`config.mk`:
```
export PLATFORM = asap7
export DESIGN_NAME = sram_arbiter_flat
export DESIGN_NICKNAME = d
export VERILOG_FILES = /design/src/rtl/sram_arbiter_if.sv /design/src/rtl/sram_arbiter.sv /design/src/flat_wrapper.sv
export SDC_FILE = /design/constraint.sdc
export NUM_CORES = 1
export LEC_CHECK = 0
export BUFFER_PORTS_ARGS = -buffer_cell BUFx2_ASAP7_75t_R
export CAP_MARGIN = 20
export CORE_ASPECT_RATIO = 1.2
export CORE_UTILIZATION = 30
export CORNER = TC
export DETAILED_ROUTE_END_ITERATION = 8
export GPL_TIMING_DRIVEN = 0
export PLACE_DENSITY = 0.66
export SLEW_MARGIN = 30
export SYNTH_ARGS = -nofsm -noshare
export SYNTH_HDL_FRONTEND = slang
export SYNTH_SLANG_ARGS = --single-unit
```
`constraint.sdc`:
```
# times in ps, capacitances in fF
create_clock -name clk -period 451 [get_ports clk]
set_input_delay 45.1 -clock clk [delete_from_list [all_inputs] [get_ports clk]]
set_output_delay 45.1 -clock clk [all_outputs]
set_load 5 [all_outputs]
```
`src/rtl/sram_arbiter_if.sv`:
```
// Requester-side command/return bundle for the SRAM arbiter.
// The master modport is the requester, the slave modport is the arbiter.
interface sram_arbiter_if #(
  parameter int ADDR_W = 32,
  parameter int DATA_W = 32
);
  logic              req;
  logic              we;
  logic [ADDR_W-1:0] addr;
  logic [3:0]        sel;
  logic [DATA_W-1:0] wdata;
  logic              gnt;
  logic              rvalid;
  logic [DATA_W-1:0] rdata;

  modport master (
    output req, we, addr, sel, wdata,
    input  gnt, rvalid, rdata
  );

  modport slave (
    input  req, we, addr, sel, wdata,
    output gnt, rvalid, rdata
  );
endinterface

```
`src/rtl/sram_arbiter.sv`:
```
// Two-requester SRAM port arbiter: weighted round-robin with burst limit,
// one registered command per cycle, in-order tagged read returns.
module sram_arbiter #(
  parameter int ADDR_W    = 32,
  parameter int DATA_W    = 32,
  parameter int MAX_BURST = 4
) (
  input  logic              clk,
  input  logic              rst,
  sram_arbiter_if.slave     m0,
  sram_arbiter_if.slave     m1,
  output logic              sram_ce_o,
  output logic              sram_we_o,
  output logic [ADDR_W-1:0] sram_addr_o,
  output logic [3:0]        sram_sel_o,
  output logic [DATA_W-1:0] sram_data_o,
  input  logic [DATA_W-1:0] sram_data_i
);

  localparam logic [3:0] BURST_LIM = 4'(MAX_BURST);

  logic              last_grant;
  logic [3:0]        burst_cnt;
  logic              keep;
  logic              pick;
  logic              any_gnt;
  logic              cmd_we;
  logic [ADDR_W-1:0] cmd_addr;
  logic [3:0]        cmd_sel;
  logic [DATA_W-1:0] cmd_wdata;
  logic              rd_v;
  logic              rd_tag;
  logic              ret_v;
  logic              ret_tag;

  // burst_cnt==0 only right after reset: no burst yet, so m0 wins first
  assign keep = (burst_cnt != 4'd0) && (burst_cnt < BURST_LIM);

  always_comb begin
    any_gnt = 1'b0;
    pick    = 1'b0;
    unique case (1'b1)
      (m0.req && m1.req): begin
        any_gnt = 1'b1;
        pick    = keep ? last_grant : ~last_grant;
      end
      (m0.req && !m1.req): begin
        any_gnt = 1'b1;
        pick    = 1'b0;
      end
      (!m0.req && m1.req): begin
        any_gnt = 1'b1;
        pick    = 1'b1;
      end
      default: begin
        any_gnt = 1'b0;
        pick    = 1'b0;
      end
    endcase
  end

  assign m0.gnt = any_gnt & ~pick;
  assign m1.gnt = any_gnt & pick;

  assign cmd_we    = pick ? m1.we    : m0.we;
  assign cmd_addr  = pick ? m1.addr  : m0.addr;
  assign cmd_sel   = pick ? m1.sel   : m0.sel;
  assign cmd_wdata = pick ? m1.wdata : m0.wdata;

  always_ff @(posedge clk or negedge rst) begin
    if (!rst) begin
      last_grant  <= 1'b1;
      burst_cnt   <= 4'd0;
      sram_ce_o   <= 1'b0;
      sram_we_o   <= 1'b0;
      sram_addr_o <= '0;
      sram_sel_o  <= '0;
      sram_data_o <= '0;
      rd_v        <= 1'b0;
      rd_tag      <= 1'b0;
      ret_v       <= 1'b0;
      ret_tag     <= 1'b0;
    end else begin
      sram_ce_o <= any_gnt;
      rd_v      <= any_gnt & ~cmd_we;
      rd_tag    <= pick;
      ret_v     <= rd_v;
      ret_tag   <= rd_tag;
      if (any_gnt) begin
        sram_we_o   <= cmd_we;
        sram_addr_o <= cmd_addr;
        sram_sel_o  <= cmd_sel;
        sram_data_o <= cmd_wdata;
        last_grant  <= pick;
        if (pick == last_grant)
          burst_cnt <= (burst_cnt == 4'hF) ? 4'hF
                                           : burst_cnt + 4'd1;
        else
          burst_cnt <= 4'd1;
      end
    end
  end

  assign m0.rvalid = ret_v & ~ret_tag;
  assign m1.rvalid = ret_v & ret_tag;
  assign m0.rdata  = sram_data_i;
  assign m1.rdata  = sram_data_i;

endmodule

```
`src/flat_wrapper.sv`:
```
// flat-port wrapper written by rule: the top's interface ports become plain ports
module sram_arbiter_flat 
#(
  parameter int ADDR_W    = 32,
  parameter int DATA_W    = 32,
  parameter int MAX_BURST = 4
)
  (clk, rst, sram_ce_o, sram_we_o, sram_addr_o, sram_sel_o, sram_data_o, sram_data_i, m0_req, m0_we, m0_addr, m0_sel, m0_wdata, m0_gnt, m0_rvalid, m0_rdata, m1_req, m1_we, m1_addr, m1_sel, m1_wdata, m1_gnt, m1_rvalid, m1_rdata);
  sram_arbiter_if #(.ADDR_W(ADDR_W), .DATA_W(DATA_W)) m0_i ();
  sram_arbiter_if #(.ADDR_W(ADDR_W), .DATA_W(DATA_W)) m1_i ();
  input  logic clk;
  input  logic rst;
  output logic sram_ce_o;
  output logic sram_we_o;
  output logic [ADDR_W-1:0] sram_addr_o;
  output logic [3:0] sram_sel_o;
  output logic [DATA_W-1:0] sram_data_o;
  input  logic [DATA_W-1:0] sram_data_i;
  input wire logic [$bits(m0_i.req)-1:0] m0_req;
  input wire logic [$bits(m0_i.we)-1:0] m0_we;
  input wire logic [$bits(m0_i.addr)-1:0] m0_addr;
  input wire logic [$bits(m0_i.sel)-1:0] m0_sel;
  input wire logic [$bits(m0_i.wdata)-1:0] m0_wdata;
  output wire logic [$bits(m0_i.gnt)-1:0] m0_gnt;
  output wire logic [$bits(m0_i.rvalid)-1:0] m0_rvalid;
  output wire logic [$bits(m0_i.rdata)-1:0] m0_rdata;
  input wire logic [$bits(m1_i.req)-1:0] m1_req;
  input wire logic [$bits(m1_i.we)-1:0] m1_we;
  input wire logic [$bits(m1_i.addr)-1:0] m1_addr;
  input wire logic [$bits(m1_i.sel)-1:0] m1_sel;
  input wire logic [$bits(m1_i.wdata)-1:0] m1_wdata;
  output wire logic [$bits(m1_i.gnt)-1:0] m1_gnt;
  output wire logic [$bits(m1_i.rvalid)-1:0] m1_rvalid;
  output wire logic [$bits(m1_i.rdata)-1:0] m1_rdata;
  assign m0_i.req = m0_req;
  assign m0_i.we = m0_we;
  assign m0_i.addr = m0_addr;
  assign m0_i.sel = m0_sel;
  assign m0_i.wdata = m0_wdata;
  assign m0_gnt = m0_i.gnt;
  assign m0_rvalid = m0_i.rvalid;
  assign m0_rdata = m0_i.rdata;
  assign m1_i.req = m1_req;
  assign m1_i.we = m1_we;
  assign m1_i.addr = m1_addr;
  assign m1_i.sel = m1_sel;
  assign m1_i.wdata = m1_wdata;
  assign m1_gnt = m1_i.gnt;
  assign m1_rvalid = m1_i.rvalid;
  assign m1_rdata = m1_i.rdata;
  sram_arbiter #(.ADDR_W(ADDR_W), .DATA_W(DATA_W), .MAX_BURST(MAX_BURST)) u_core (.clk(clk), .rst(rst), .m0(m0_i), .m1(m1_i), .sram_ce_o(sram_ce_o), .sram_we_o(sram_we_o), .sram_addr_o(sram_addr_o), .sram_sel_o(sram_sel_o), .sram_data_o(sram_data_o), .sram_data_i(sram_data_i));
endmodule
```
==> run_results.csv <==
group,metric,value,unit
outcome,status,"finished, final reports clean",
run,drv_cap,0,
timing,slew_headroom,69.5,%
synthesis,yosysSeqAreaShare,32.9,%
drt,wl_m4,258,um
critical_path,cp_cell_sequence,"NAND2x1, AND4x1, BUFx2, OAI21x1, BUFx6f, AND2x2, BUFx2",
synthesis,synth_warnings,1,
floorplanning,die_y,21.1,um
placement,dpl_worst_slack,70.3,ps
cts,htree_num_levels,3,
timing,tightest_slew,97.7,ps
layout,mostFrequentLayoutCell,"BUFx2",
synthesis,synth_area_per_cell,0.137,um2
layout,mostFrequentLayoutCells,"BUFx2, OA211x2, INVx1",
placement,dpl.cell_count,1164,
critical_path,worst_path_max_delay_cell,"DFFASRHQNx1",
cts,cts_made_buffers,9,
drt,via_count,7784,
timing,setup_ws,37.7,ps
drt,m3_length,1230,um
placement,io_buffers,279,
layout,area_delta_synth_final,33.8,%
global_routing,use_m3,16.6,%
power,powerDensity,10000,nW/um2
synthesis,synthDistinctLibCells,26,
critical_path,arrival,368,ps
timing,skew,5.65,ps
layout,drive_gt1_share,67.9,%
floorplanning,rows,70,
global_routing,overflow,0,
critical_path,worstSetupStartpointType,"register",
floorplanning,dieWidth,17.9,um
timing,hold_viol,0,
drt,ant_nets,0,
floorplanning,io_pins,312,
cts,cts_resized,0,
floorplanning,dieArea,377,um2
critical_path,crit_fanout,10,
synthesis,netlist_area,91.0,um2
critical_path,endpoint_kind,"output pin",
hold_path,hold_path_class,"primary input to register",
critical_path,crit_path_frequent_cell,"BUFx2",
layout,fillers,1507,
power,p_leak,0.0854,uW
layout,final_nets,1213,
timing,rsz0062_at_grt,"no",
floorplanning,core_area,300,um2
critical_path,max_stage_delay,88,ps
placement,place_congestion,0.558,
global_routing,grt_busiest_layer,"M2",
timing,min_period_over_period,91.6,%
global_routing,grt_pass1_wl,3930,um
drt,avgViaCountPerCell,6.57,
cts,cts_tree,"done",
cts,path_clk_slew,29,ps
drt,drt_first_iter_violations,129,
drt,routedWlPerCell,2.25,um
timing,slew_violations,0,
drt,drt_first_pass_iters,3,
timing,fmax,2.42,GHz
drt,drt-m2-wl,942,um
layout,instances_no_fill,1184,
global_routing,grt_pass1_vias,7661,
cts,clock-root-buffer,"BUFx4",
timing,holdWs,5.91,ps
global_routing,grt_max_degree,32,
timing,period_needed,413,ps
global_routing,grt.m4_usage,2.68,%
placement,hpwl,2030,um
timing,setup_viol,0,
drt,wirelength,2670,um
timing,tns,0,ps
floorplanning,initial_core_util,30.3,%
synthesis,syn_inst,665,
critical_path,worst_ep_required_time,406,ps
cts,clockBufferDepth,2,
synthesis,synth-seq-cells,79,
global_routing,grt_usage,8.27,%
cts,cts.sinks,79,
cts,clkLatencyLatePin,67,ps
power,peakVddDrop,2450,uV
layout,num_antenna_cells,0,
drt,drcViolationCount,0,
global_routing,grtUsagem2,17.1,%
critical_path,critical_path_class,"register to output pin",
layout,final_util,40.6,%
==> final cells by class <==
| type | count | area, um2 | area share, % |
|---|---|---|---|
| Tie cell | 79 | 3.46 | 2.84 |
| Sequential cell | 79 | 29.9 | 24.6 |
| Inverter | 81 | 3.54 | 2.91 |
| Tap cell | 140 | 4.08 | 3.35 |
| Clock buffer | 13 | 1.71 | 1.40 |
| Timing Repair Buffer | 285 | 21.3 | 17.5 |
| Clock inverter | 3 | 0.248 | 0.203 |
| Multi-Input combinational cell | 379 | 47.8 | 39.2 |
| Buffer | 125 | 9.71 | 7.97 |
==> logic make-up (layout without fill, tap and decap cells) <==
group | after synthesis | in the layout | synth area share [%]
compound gates | 218 | 218 | 36.9
simple gates | 161 | 161 | 15.6
buf+inv | 206 | 507 | 14.6
other cells | 1 | 79 | 0.0480
flops | 79 | 79 | 32.9
==> report_power, final <==
group | internal (uW) | switching [uW] | leakage, uW | total [uW]
clock | 74.0 | 78.5 | 0.00252 | 153
sequential | 289 | 59.0 | 0.0141 | 348
combinational | 318 | 405 | 0.0688 | 723
==> worst max-delay path: cells and delay by family (launching register included) <==
kind	cells	cell delay, ps
simple gates	3	83
flops	1	88
buf+inv	3	96
compound gates	1	26
==> state kept, by name, summed over array words and instances, names as in the netlist <==
register and count:
u_core.rd_tag 1, u_core.sram_ce_o 1, u_core.rd_v 1, u_core.last_grant 1
u_core.sram_we_o 1, u_core.sram_addr_o 32, u_core.sram_sel_o 4, u_core.ret_v 1
u_core.sram_data_o 32, u_core.burst_cnt 4, u_core.ret_tag 1
==> cell usage after synthesis <==
cell         count  area (um2)
DFFASRHQNx1     79        29.9
TIEHIx1          1      0.0437
AO21x1           1      0.0875
NAND2x1         71        6.21
INVx1           81        3.54
BUFx2          116        8.46
AO32x1           2       0.233
AND2x2          73        6.39
NOR2x1           6       0.525
BUFx3            1      0.0875
AND4x1           1       0.102
OA211x2        138        16.1
AND3x1           1      0.0875
OAI21x1          2       0.233
AO211x2         68        15.9
AO221x1          1       0.146
AOI21x1          2       0.233
AOI211x1         2       0.350
AND5x1           1       0.117
OA31x2           1       0.219
OR2x2            1      0.0875
BUFx6f           8        1.17
OR3x1            3       0.262
OR4x1            3       0.306
AND2x4           1       0.146
OA21x2           1       0.102
==> metrics by stage <==
stage / instance area, um2 / power, uW
finish: 122 / 1220
global route: 122 / 1270
CTS: 122 / 1230
detailed placement: 120 / 1080
global placement: 119 / 1070
floorplan: 94.4 / 898
==> routing by layer <==
| layer | part of all wire [%] | vias to the layer above |
|---|---|---|
| M5 | 8.6 | 0 |
| M3 | 46 | 589 |
| M4 | 9.7 | 208 |
| M6 | 0 | 0 |
| M1 | - | 2908 |
| M7 | 0 | - |
| M2 | 35 | 4079 |
==> worst paths after layout <==
check | start | endpoint | slack, ps | cells past startpoint
min | m0_we | u_core.rd_v | 6 | 3
max reg2reg | u_core.burst_cnt[0] | u_core.sram_addr_o[13] | 122 | 7
max | u_core.burst_cnt[0] | m0_gnt | 38 | 7
min in group asynchronous | rst | u_core.sram_addr_o[4] | 10 | 3
min reg2reg | u_core.rd_v | u_core.ret_v | 47 | 1
max in group asynchronous | rst | u_core.sram_addr_o[17] | 390 | 3
==> what timing repair did <==
action,in CTS,in global routing
setup endpoints to repair,1,0
setup buffers,1,0
hold buffers,2,1
endpoints found under the hold margin,17,1
Note: power is estimated with default switching activity, not from simulation.
